**src/rtl/uart_pkg.sv**
```systemverilog
// Shared UART definitions: receiver FSM encoding and link constants common to both ends.
package uart_pkg;

  localparam int UART_DATA_BITS            = 8;
  localparam int UART_DEFAULT_CLKS_PER_BIT = 50;

  typedef enum logic [2:0] {
    RX_IDLE,
    RX_START,
    RX_DATA,
    RX_STOP,
    RX_WAIT_IDLE
  } rx_state_t;

endpackage

```
**src/rtl/uart_rx_receiver_if.sv**
```systemverilog
// Byte-side and pin-side signals of the UART receiver, bundled for the consumer.
// Handshake: RxFull acts as valid and stays high with RxData stable until the consumer
// pulses RxRead for one cycle; the byte is consumed on that edge and RxFull drops next cycle.
interface uart_rx_receiver_if;
  import uart_pkg::*;

  logic                      RxLine;
  logic                      RxRead;
  logic [UART_DATA_BITS-1:0] RxData;
  logic                      RxFull;
  logic                      FrameErr;
  logic                      Overrun;
  logic                      RxBusy;
  rx_state_t                 dbg_state;

  modport master (
    output RxLine, RxRead,
    input  RxData, RxFull, FrameErr, Overrun, RxBusy, dbg_state
  );

  modport slave (
    input  RxLine, RxRead,
    output RxData, RxFull, FrameErr, Overrun, RxBusy, dbg_state
  );
endinterface

```
**src/rtl/uart_rx_receiver_sync_2ff.sv**
```systemverilog
// Two-flop synchronizer for the asynchronous serial line; resets to the idle (high) level.
module sync_2ff (
  input  logic clk,
  input  logic rst,
  input  logic d,
  output logic q
);
  logic s1;

  always_ff @(posedge clk) begin
    if (rst) begin
      s1 <= 1'b1;
      q  <= 1'b1;
    end else begin
      s1 <= d;
      q  <= s1;
    end
  end
endmodule

```
**src/rtl/uart_rx_receiver.sv**
```systemverilog
// 8N1 UART receiver: mid-bit sampling FSM plus a one-byte holding register with
// framing-error and overrun flags.
module uart_rx_receiver
  import uart_pkg::*;
#(
  parameter int CLKS_PER_BIT = UART_DEFAULT_CLKS_PER_BIT
) (
  input  logic                Enable,
  input  logic                Reset,
  uart_rx_receiver_if.slave   rx
);
  localparam int DATA_BITS = UART_DATA_BITS;
  localparam int CW        = $clog2(CLKS_PER_BIT);
  localparam logic [CW-1:0] CNT_LAST  = CW'(CLKS_PER_BIT - 1);
  localparam logic [CW-1:0] HALF_LAST = CW'(CLKS_PER_BIT / 2 - 1);
  localparam logic [2:0]    IDX_LAST  = 3'(DATA_BITS - 1);

  if (CLKS_PER_BIT < 4) begin : g_bad_cfg
    $error("uart_rx_receiver: CLKS_PER_BIT must be >= 4");
  end

  logic rx_s;

  sync_2ff u_sync (
    .clk (Enable),
    .rst (Reset),
    .d   (rx.RxLine),
    .q   (rx_s)
  );

  rx_state_t            state, state_n;
  logic [CW-1:0]        cnt, cnt_n;
  logic [2:0]           idx, idx_n;
  logic [DATA_BITS-1:0] shreg, shreg_n;
  logic                 good_n, ferr_set;
  logic                 load_pend;

  logic [DATA_BITS-1:0] data_q;
  logic                 full_q, ferr_q, ovr_q;

  always_comb begin
    state_n  = state;
    cnt_n    = cnt;
    idx_n    = idx;
    shreg_n  = shreg;
    good_n   = 1'b0;
    ferr_set = 1'b0;
    case (state)
      RX_IDLE: begin
        if (!rx_s) begin
          state_n = RX_START;
          cnt_n   = '0;
        end
      end
      RX_START: begin
        // Half a bit after the edge: a high line here means it was only a glitch.
        if (cnt == HALF_LAST) begin
          cnt_n = '0;
          if (!rx_s) begin
            state_n = RX_DATA;
            idx_n   = '0;
          end else begin
            state_n = RX_IDLE;
          end
        end else begin
          cnt_n = cnt + 1'b1;
        end
      end
      RX_DATA: begin
        if (cnt == CNT_LAST) begin
          cnt_n          = '0;
          shreg_n[idx]   = rx_s;
          if (idx == IDX_LAST) state_n = RX_STOP;
          else                 idx_n   = idx + 3'd1;
        end else begin
          cnt_n = cnt + 1'b1;
        end
      end
      RX_STOP: begin
        if (cnt == CNT_LAST) begin
          cnt_n = '0;
          if (rx_s) begin
            state_n = RX_IDLE;
            good_n  = 1'b1;
          end else begin
            state_n  = RX_WAIT_IDLE;
            ferr_set = 1'b1;
          end
        end else begin
          cnt_n = cnt + 1'b1;
        end
      end
      RX_WAIT_IDLE: begin
        if (rx_s) state_n = RX_IDLE;
      end
      default: state_n = RX_IDLE;
    endcase
  end

  always_ff @(posedge Enable) begin
    if (Reset) begin
      state     <= RX_IDLE;
      cnt       <= '0;
      idx       <= '0;
      shreg     <= '0;
      load_pend <= 1'b0;
      data_q    <= '0;
      full_q    <= 1'b0;
      ferr_q    <= 1'b0;
      ovr_q     <= 1'b0;
    end else begin
      state     <= state_n;
      cnt       <= cnt_n;
      idx       <= idx_n;
      shreg     <= shreg_n;
      load_pend <= good_n;

      if (rx.RxRead) begin
        ferr_q <= 1'b0;
        if (full_q) begin
          full_q <= 1'b0;
          ovr_q  <= 1'b0;
        end
      end

      // A read in the same cycle as the load frees the slot, so the new byte is kept.
      if (load_pend) begin
        if (!full_q || rx.RxRead) begin
          data_q <= shreg;
          full_q <= 1'b1;
          ferr_q <= 1'b0;
          ovr_q  <= 1'b0;
        end else begin
          ovr_q <= 1'b1;
        end
      end

      if (ferr_set) ferr_q <= 1'b1;
    end
  end

  assign rx.RxData    = data_q;
  assign rx.RxFull    = full_q;
  assign rx.FrameErr  = ferr_q;
  assign rx.Overrun   = ovr_q;
  assign rx.RxBusy    = (state != RX_IDLE);
  assign rx.dbg_state = state;
endmodule

```
**src/flat_wrapper.sv**
```systemverilog
// flat-port wrapper written by rule: the top's interface ports become plain ports
module uart_rx_receiver_flat import uart_pkg::*;
#(
  parameter int CLKS_PER_BIT = UART_DEFAULT_CLKS_PER_BIT
)
  (Enable, Reset, rx_RxLine, rx_RxRead, rx_RxData, rx_RxFull, rx_FrameErr, rx_Overrun, rx_RxBusy, rx_dbg_state);
  uart_rx_receiver_if rx_i ();
  input  logic Enable;
  input  logic Reset;
  input wire logic [$bits(rx_i.RxLine)-1:0] rx_RxLine;
  input wire logic [$bits(rx_i.RxRead)-1:0] rx_RxRead;
  output wire logic [$bits(rx_i.RxData)-1:0] rx_RxData;
  output wire logic [$bits(rx_i.RxFull)-1:0] rx_RxFull;
  output wire logic [$bits(rx_i.FrameErr)-1:0] rx_FrameErr;
  output wire logic [$bits(rx_i.Overrun)-1:0] rx_Overrun;
  output wire logic [$bits(rx_i.RxBusy)-1:0] rx_RxBusy;
  output wire logic [$bits(rx_i.dbg_state)-1:0] rx_dbg_state;
  assign rx_i.RxLine = rx_RxLine;
  assign rx_i.RxRead = rx_RxRead;
  assign rx_RxData = rx_i.RxData;
  assign rx_RxFull = rx_i.RxFull;
  assign rx_FrameErr = rx_i.FrameErr;
  assign rx_Overrun = rx_i.Overrun;
  assign rx_RxBusy = rx_i.RxBusy;
  assign rx_dbg_state = rx_i.dbg_state;
  uart_rx_receiver #(.CLKS_PER_BIT(CLKS_PER_BIT)) u_core (.Enable(Enable), .Reset(Reset), .rx(rx_i));
endmodule
```
**config.mk**
```make
export PLATFORM = asap7
export DESIGN_NAME = uart_rx_receiver_flat
export DESIGN_NICKNAME = d
export VERILOG_FILES = /design/src/rtl/uart_pkg.sv /design/src/rtl/uart_rx_receiver_if.sv /design/src/rtl/uart_rx_receiver_sync_2ff.sv /design/src/rtl/uart_rx_receiver.sv /design/src/flat_wrapper.sv
export SDC_FILE = /design/constraint.sdc
export NUM_CORES = 1
export LEC_CHECK = 0
export BUFFER_PORTS_ARGS = -buffer_cell BUFx4_ASAP7_75t_R
export CAP_MARGIN = 25
export CORE_UTILIZATION = 53
export CORNER = BC
export DETAILED_ROUTE_END_ITERATION = 8
export PLACE_DENSITY = 0.88
export SLEW_MARGIN = 20
export SYNTH_ARGS = -nofsm -noshare
export SYNTH_HDL_FRONTEND = slang
export SYNTH_SLANG_ARGS = --single-unit
```
**constraint.sdc**
```tcl
# times in ps, capacitances in fF
create_clock -name Enable -period 200 [get_ports Enable]
set_input_delay 20 -clock Enable [delete_from_list [all_inputs] [get_ports Enable]]
set_output_delay 20 -clock Enable [all_outputs]
set_load 1 [all_outputs]
```
==> After elaboration in Yosys (flattened, before gate mapping) <==
Index checks and enable logic that the tools add are counted.
{ "word_totals": {"latchBits": 0, "register_bits": 34, "mem_bits_ro": 0, "out_inout_bits": 15, "mem_count": 0, "ram_bits": 0} }
{ "op_classes": {"mux": 36, "eq_ne": 15, "div": 0, "n_lt_le_gt_ge": 2, "n_mul": 0, "bitwise": 2, "reduce_logical": 17, "add_sub_neg": 2, "n_shift": 0} }
{ "op_table": {"columns": ["cell", "n"], "rows": [
  ["2-to-1 mux 3 bit", 11],
  ["2-to-1 mux 6 bit", 3],
  ["one-hot mux 6 bit (3 select lines)", 1],
  ["2-to-1 mux 1 bit", 16],
  ["one-hot mux 3 bit (5 select lines)", 1],
  ["bitwise mux 8 bit", 1],
  ["!= test 2 x 1 -> 1 bit, second input constant", 4],
  ["!= test 2 bit, second input constant", 4],
  ["AND reduction 2 bit", 4],
  ["adder 6 x 1 -> 6 bit, second input constant", 1],
  ["== test 3 x 2 -> 1 bit, second input constant", 2],
  ["== test 3 bit, second input constant", 2],
  ["== test 6 x 5 -> 1 bit, second input constant", 1],
  ["== test 6 bit, second input constant", 1],
  ["one-hot mux 3 bit (2 select lines)", 1],
  ["AND reduction 6 bit", 1],
  ["nonzero test 2 bit", 3],
  ["nonzero test 3 bit", 2],
  ["AND reduction 5 bit", 1],
  ["less-than comparator 3 x 4 -> 1 bit, second input constant", 1],
  ["adder 3 x 1 -> 3 bit, second input constant", 1],
  ["demux 1 bit (select 3 bit)", 1],
  ["== test 3 x 1 -> 1 bit, second input constant", 1],
  [">= comparator 3 x 1 -> 1 bit, second input constant", 1],
  ["8 further kinds", 9]
]} }

==> Logic depth before layout (Yosys ltp) <==
Gate-level depths: netlist (run 1).
{ "logic_depth": {"word_depth": 5, "ltp_mapped": 6} }

==> Cells and area by module <==
Synthesis (run 1) repeated with hierarchy kept, for this count alone.
{ "unflattened": {"cells_unflattened": 190, "hier_area_um2": 24.626} }
{ "modules_own_cells": {"columns": ["mod", "n_inst", "area_per_inst_um2", "seq_area_each_um2", "cells_each"], "rows": [
  ["uart_rx_receiver", 1, 23.620, 9.331, 184],
  ["sync_2ff", 1, 1.006, 0.583, 6]
]} }

==> Worst setup path after synthesis (run 1) <==
Ideal clock, no wire load.
{ "synth_timing": {"path_type": "reg2reg", "from": "register u_core.cnt[1]", "to": "register u_core.shreg[2]", "setup_slack_ps": 1.0, "synth_period_minus_slack_ps": 199.0, "required_ps": 189.9, "stages_incl_launch_ff": 6, "n_path_buf": 0, "setup_time_ps": 10.1, "t_arrival_ps": 188.9, "cell_sequence": "DFFHQNx1 > NAND2x2 > OR5x2 > OR3x2 > OR4x1 > OA211x2"} }
{ "synth_between": {"elab_chain_len": 2} }
{ "synth_rtl": {"columns": ["item", "line_no", "rtl"], "rows": [
  ["start: declaration", "uart_rx_receiver.sv:32", "logic [CW-1:0] cnt, cnt_n;"],
  ["start signal: assignment", "uart_rx_receiver.sv:113", "cnt <= cnt_n;"],
  ["== test 6 bit", "uart_rx_receiver.sv:70", "if (cnt == CNT_LAST) begin"],
  ["AND reduction 2 bit (no line)", null, null],
  ["end signal: assignment", "uart_rx_receiver.sv:115", "shreg <= shreg_n;"],
  ["end: declaration", "uart_rx_receiver.sv:34", "logic [DATA_BITS-1:0] shreg, shreg_n;"]
]} }
No other way between the ends.
A chain may end at the register's enable or synchronous reset.

==> Final worst setup path (run 1) <==
{ "layout_timing": {"from": "register u_core.cnt[2]", "to": "register u_core.state[2], in the netlist u_core.rx.dbg_state[2]"} }
{ "layout_between": {"elab_chain_len": 3} }
{ "layout_rtl": {"columns": ["item", "line_no", "rtl"], "rows": [
  ["== test 6 bit / == test 6 x 5 -> 1 bit (equally long branches)", "uart_rx_receiver.sv:70, uart_rx_receiver.sv:80, uart_rx_receiver.sv:57", null],
  ["!= test 2 x 1 -> 1 bit (no line)", null, null],
  ["AND reduction 6 bit (no line) (*)", null, null],
  ["end signal: assignment", "uart_rx_receiver.sv:112", "state <= state_n;"],
  ["end: declaration", "uart_rx_receiver.sv:31", "rx_state_t state, state_n;"]
]} }
Mark *: on every way between the ends. The rest lies on a longest branch, timed or not.

==> results of run 1 <==
==> timing repair <==
item / in CTS / in global routing
hold endpoints to repair: 7 / 0
setup buffers: 0 / 0
hold buffers: 2 / 0
==> sequential cells by signal (all words and copies together) (netlist names) <==
register             cells
u_core.shreg             8
u_core.rx.RxFull         1
u_core.cnt               6
u_core.rx.dbg_state      3
u_core.u_sync.q          1
u_core.idx               3
u_core.rx.FrameErr       1
u_core.load_pend         1
u_core.u_sync.s1         1
u_core.rx.RxData         8
u_core.rx.Overrun        1
==> layer usage <==
| layer | wire, um | share of wire | track usage |
|---|---|---|---|
| M2 | 161 | 0.41 | 0.1560 |
| M3 | 192 | 0.48 | 0.1282 |
| M4 | 34 | 0.086 | 0.02735 |
| M5 | 8 | 0.020 | 0.02301 |
| M6 | 0 | 0 | 0 |
| M7 | 0 | 0 | 0 |
==> worst paths after layout <==
| kind | start | to | slack (ps) | cells after the start |
|---|---|---|---|---|
| min reg2reg | u_core.u_sync.s1 | u_core.u_sync.q | 32 | 1 |
| max reg2reg | u_core.cnt[2] | u_core.rx.dbg_state[2] | 12 | 6 |
| max | u_core.cnt[2] | u_core.rx.dbg_state[2] | 12 | 6 |
| min | rx_RxRead | u_core.rx.FrameErr | 5 | 3 |
==> power by group through the flow <==
| stage | Sequential, mW | Clock (mW) | Combinational, mW |
|---|---|---|---|
| 2_1_floorplan | 0.290 | 0 | 0.136 |
| 3_3_place_gp | 0.291 | 0 | 0.170 |
| 5_1_grt | 0.282 | 0.180 | 0.178 |
| 6_report | 0.281 | 0.170 | 0.172 |
| 3_5_place_dp | 0.291 | 0 | 0.170 |
| 4_1_cts | 0.281 | 0.172 | 0.172 |
==> worst max-delay path, stage by stage, from the launching register on <==
cell,delay (ps)
DFFHQNx1,48
NAND2x2,8
OR5x2,43
BUFx3,18
OR4x2,32
OR2x2,20
AOI21x1,9
==> synthesized netlist by cell type, types with 2 or more instances <==
| cell | number |
|---|---|
| AOI21x1 | 4 |
| OR4x2 | 2 |
| BUFx2 | 7 |
| BUFx3 | 2 |
| NOR2x1 | 8 |
| AND4x1 | 2 |
| OA21x2 | 4 |
| NAND2x1 | 12 |
| DFFHQNx1 | 34 |
| AO32x1 | 2 |
| OA211x2 | 13 |
| OAI21x1 | 6 |
| AOI22x1 | 2 |
| AO21x1 | 8 |
| AOI211x1 | 2 |
| OR2x2 | 3 |
| INVx1 | 23 |
| AND3x1 | 13 |
| AND2x2 | 10 |
| XOR2x2 | 2 |
| OR3x1 | 12 |
| OR4x1 | 4 |
| INVx2 | 3 |
==> placed cells by master, fill, tap and decap left out, drive strengths merged <==
cell type  Yosys  final
OR5            2      2
AOI22          2      2
AND4           2      2
INV           26     26
AOI21          4      4
OR3           14     14
AOI211         2      2
AND3          13     13
AO222          1      1
OA211         13     13
BUF            9     44
NOR2           8      8
OAI21          6      6
AOI221         1      1
NAND2         13     13
AO21           8      8
AND5           1      1
OA21           4      4
DFFHQN        34     34
XOR2           2      2
NAND3          1      1
OR2            3      3
AND2          10     10
AO211          1      1
AO32           2      2
OR4            6      6
AO33           1      1
XNOR2          1      1
==> layout make-up <==
class,instances,area (um2),area share
Multi-Input combinational cell,121,12.73,0.4330
Sequential cell,34,9.914,0.3373
Timing Repair Buffer,36,3.383,0.1151
Tap cell,48,1.400,0.04762
Inverter,26,1.181,0.04018
Clock buffer,8,0.7873,0.02679
==> kinds of logic after synthesis <==
group	Yosys count	synth area share
buffers and inverters	35	0.07615
XOR/XNOR	3	0.01963
flip-flops	34	0.4045
AO/OA/AOI/OAI	45	0.2213
AND/OR/NAND/NOR	73	0.2784
==> through the flow <==
step	instances	util
final	273	0.6720
after global routing	273	0.6720
after CTS	273	0.6720
after detailed placement	263	0.6507
after global placement	263	0.6507
after floorplan	190	-
==> results.sh, run 1 <==
export IMPL_outcome="completed"
export IMPL_placed_area_um2=28.46
export IMPL_synth_fp_nets=194
export IMPL_synthDistinctLibCells=35
export IMPL_p_int_uw=440.0
export IMPL_dr_pass1_iters=3
export IMPL_area_growth_pct=19.93
export IMPL_remaining_drc_errors=0
export IMPL_grt_setup_unrepaired="no"
export IMPL_dp_hpwl_um=308
export IMPL_num_vias=1744
export IMPL_hold_class="in2reg"
export IMPL_yosysSeqAreaShare=0.4045
export IMPL_htree_num_levels=2
export IMPL_p_total_uw=622.9
export IMPL_synth_area_leader_cell="DFFHQNx1"
export IMPL_p_switching_uw=182.9
export IMPL_row_count=24
export IMPL_wirelength_um=396
export IMPL_synth_top_area_share=0.4045
export IMPL_drt_iter0_markers=37
export IMPL_numPortBuffers=18
export IMPL_arrival_ps=216
export IMPL_core_area_um2=43.74
export IMPL_critical_path_required_ps=228
export IMPL_setup_ws_ps=11.79
export IMPL_synth_area_leaders="DFFHQNx1 (40%), OA211x2 (6.2%), AND3x1 (4.6%)"
export IMPL_diodes=0
export IMPL_synth_area_um2=24.51
export IMPL_grt_start_max_net_pins=23
export IMPL_powerDensity_nw_per_um2=21190
export IMPL_place_gp_congestion=0.4947
export IMPL_viasPerCell=6.388
export IMPL_num_nets_final=228
export IMPL_cts_buffers=5
export IMPL_p_sw_frac=0.2937
export IMPL_fin_crit_sh=0.9411
export IMPL_holdWs_ps=5.364
export IMPL_cp_max_fo=4
export IMPL_grt_pass1_wl_um=681
export IMPL_cts_resized=0
export IMPL_power_leakage_nw=20.07
export IMPL_post_route_min_period_ps=188.2
export IMPL_synth_avg_cell_area_um2=0.1290
export IMPL_power_frac_comb=0.276
export IMPL_detail_route_antenna_nets=0
export IMPL_fill_cells=210
export IMPL_dieArea_um2=77.44
export IMPL_clock_power_share=0.273
export IMPL_clk_latency_ps=38
export IMPL_wl_per_cell_um=1.451
export IMPL_pwr_share_seq=0.451
export IMPL_io_pins=19
export IMPL_worstMarginPinSlew_ps=83.83
export IMPL_dieWidth_um=8.800
export IMPL_gr_total_overflow=0
export IMPL_synth_main_ff_cell="DFFHQNx1"
export IMPL_cp_start_kind="register"
export IMPL_clock_sinks=34
export IMPL_max_slew_margin=0.7380
export IMPL_grt_pass1_vias=1588
export IMPL_skew_ps=3.681
export IMPL_setup_tns_ps=0
export IMPL_clk_pin_slew_ps=23
export IMPL_clock_path_buffers=2
export IMPL_pre_cts_slack_ps=11.22
export IMPL_tritoncts="done"
export IMPL_vdd_ir_drop_worst_mv=3.398
export IMPL_ys_ff_latch=34
export IMPL_finalSetupViolCount=0
export IMPL_grt_util_all_layers=0.06847
export IMPL_async_flop_share=0
export IMPL_cap_violations=0
export IMPL_dieHeight_um=8.800
export IMPL_design_area_um2=29.39
export IMPL_final_max_slew_viol_count=0
export IMPL_worstSetupPathType="reg2reg"
export IMPL_drive_gt1_frac=0.3956
export IMPL_fmax_mhz=5313
export IMPL_synthesis_yosys_warnings=1
export IMPL_finalHoldViolations=0
export IMPL_root_buffer="BUFx2"
export IMPL_end_kind="register"
export IMPL_syn_inst=190
export IMPL_start_util=0.5603
No activity file was read; power rests on OpenSTA's default activity.
==> inputs of run 2 (changes only) <==
- CTS_BUF_LIST: not set -> BUFx16f_ASAP7_75t_R
==> run 2 against run 1 <==
- power rose by 28%
- sequential share of layout area fell by 0.93 points
- clock power rose by 100%
- non-clock buffer count fell by 2
- critical path type unchanged
- critical endpoint is now u_core.rx.dbg_state[0]
- largest power group is now clock
==> results.sh, run 2 (same netlist as run 1, synthesis figures left out) <==
export IMPL_area_growth_pct=23.32
export IMPL_path_depth=6
export IMPL_diodes=0
export IMPL_dieHeight_um=8.800
export IMPL_finalHoldViolations=0
export IMPL_dieArea_um2=77.44
export IMPL_crit_buf_inv=1
export IMPL_clock_sinks=34
export IMPL_row_count=24
export IMPL_hold_depth=2
export IMPL_critical_path_required_ps=220
export IMPL_arrival_ps=209
export IMPL_place_gp_congestion=0.4947
export IMPL_worstPathCellList="NAND2x2, OR5x2, BUFx3, AOI221x1, AND5x1, AO21x1"
export IMPL_cts_resized=0
export IMPL_fin_crit_sh=0.9445
export IMPL_detail_route_antenna_nets=0
export IMPL_wl_per_cell_um=1.506
export IMPL_htree_num_levels=2
export IMPL_hold_class="in2reg"
export IMPL_postLayoutCoreUtil=0.6910
export IMPL_dieWidth_um=8.800
export IMPL_grt_start_max_net_pins=23
export IMPL_cts_hold_fix_buffers=0
export IMPL_vdd_ir_drop_worst_mv=6.391
export IMPL_powerDensity_nw_per_um2=26430
export IMPL_clk_pin_slew_ps=9
export IMPL_setup_worst_path_start="u_core.cnt[2]"
export IMPL_skew_ps=2.545
export IMPL_power_leakage_nw=21.12
export IMPL_post_route_min_period_ps=188.9
export IMPL_grt_pass1_wl_um=694
export IMPL_hp_start="Reset"
export IMPL_cts_buffers=5
export IMPL_end_kind="register"
export IMPL_grt_pass1_vias=1606
export IMPL_tritoncts="done"
export IMPL_io_pins=19
export IMPL_outcome="completed"
export IMPL_numPortBuffers=18
export IMPL_worstSetupPathType="reg2reg"
export IMPL_core_area_um2=43.74
export IMPL_wirelength_um=408
export IMPL_worstMarginPinSlew_ps=82.60
export IMPL_max_slew_margin=0.7419
export IMPL_drt_iter0_markers=27
export IMPL_remaining_drc_errors=0
export IMPL_path_delay_family="simple AND/OR/NAND/NOR gates"
export IMPL_viasPerCell=6.483
export IMPL_root_buffer="BUFx16f"
export IMPL_cp_start_kind="register"
export IMPL_cpPeakStageDelay_ps=44
export IMPL_mostFrequentLayoutCells="DFFHQNx1 (34), INVx1 (24), BUFx4 (18)"
export IMPL_layout_commonest_cell="DFFHQNx1"
export IMPL_start_util=0.5603
export IMPL_drive_gt1_frac=0.3857
export IMPL_dp_hpwl_um=308
export IMPL_dr_pass1_iters=3
export IMPL_gr_total_overflow=0
export IMPL_reg2reg_depth=6
export IMPL_clk_latency_ps=32
export IMPL_r2r_start="u_core.cnt[2]"
export IMPL_fill_cells=206
export IMPL_fmax_mhz=5294
export IMPL_grt_util_all_layers=0.07092
export IMPL_num_nets_final=226
export IMPL_cts_setup_buffers=0
export IMPL_finalSetupViolCount=0
export IMPL_cp_max_fo=4
export IMPL_cp_slowest_cell="DFFHQNx1"
export IMPL_num_vias=1757
export IMPL_final_max_slew_viol_count=0
export IMPL_grt_setup_unrepaired="no"
export IMPL_cap_violations=0
export IMPL_clock_path_buffers=2
export IMPL_setup_tns_ps=0
-- run 2: cell count changes in the layout (fill, tap and decap cells not counted), sizes merged --
cell	before	now
BUF	44	39
INV	26	29
-- run 2: layer usage --
layer	track usage	wire, um
M3	0.1340	197
M5	0.02637	10
M6	0	0
M7	0	0
M4	0.03164	34
M2	0.1551	166
-- run 2: report_power, final --
part / total (mW) / switching (mW) / internal [mW]
sequential: 0.286 / 0.0103 / 0.275
clock: 0.341 / 0.110 / 0.231
combinational: 0.172 / 0.0884 / 0.0833
-- run 2: cell type report --
type / instances / area, um2 / share of cell area
Tap cell: 48 / 1.400 / 0.04631
Multi-Input combinational cell: 121 / 12.73 / 0.4211
Clock buffer: 5 / 1.604 / 0.05306
Inverter: 26 / 1.181 / 0.03907
Clock inverter: 3 / 0.1604 / 0.005306
Timing Repair Buffer: 34 / 3.237 / 0.1071
Sequential cell: 34 / 9.914 / 0.3280
-- run 2: worst paths after layout --
kind                                 end  slack [ps]
setup reg to reg  u_core.rx.dbg_state[0]          11
hold reg to reg          u_core.u_sync.q          32
hold / removal    u_core.rx.dbg_state[2]           7
setup / recovery  u_core.rx.dbg_state[0]          11
-- run 2: per-stage QoR --
stage / hold slack (ps) / worst slack, ps / cell area (um2) / std cells / total power [mW]
after detailed placement: 31.45 / 11.22 / 28.46 / 263 / 0.4616
final: 7.253 / 11.11 / 30.22 / 271 / 0.7990
after CTS: 6.408 / 13.26 / 30.22 / 271 / 0.8022
after global routing: 6.856 / 8.180 / 30.22 / 271 / 0.8173
after floorplan: 24.55 / 0.9664 / 24.51 / 190 / 0.4262
after global placement: 31.02 / 13.32 / 28.46 / 263 / 0.4610
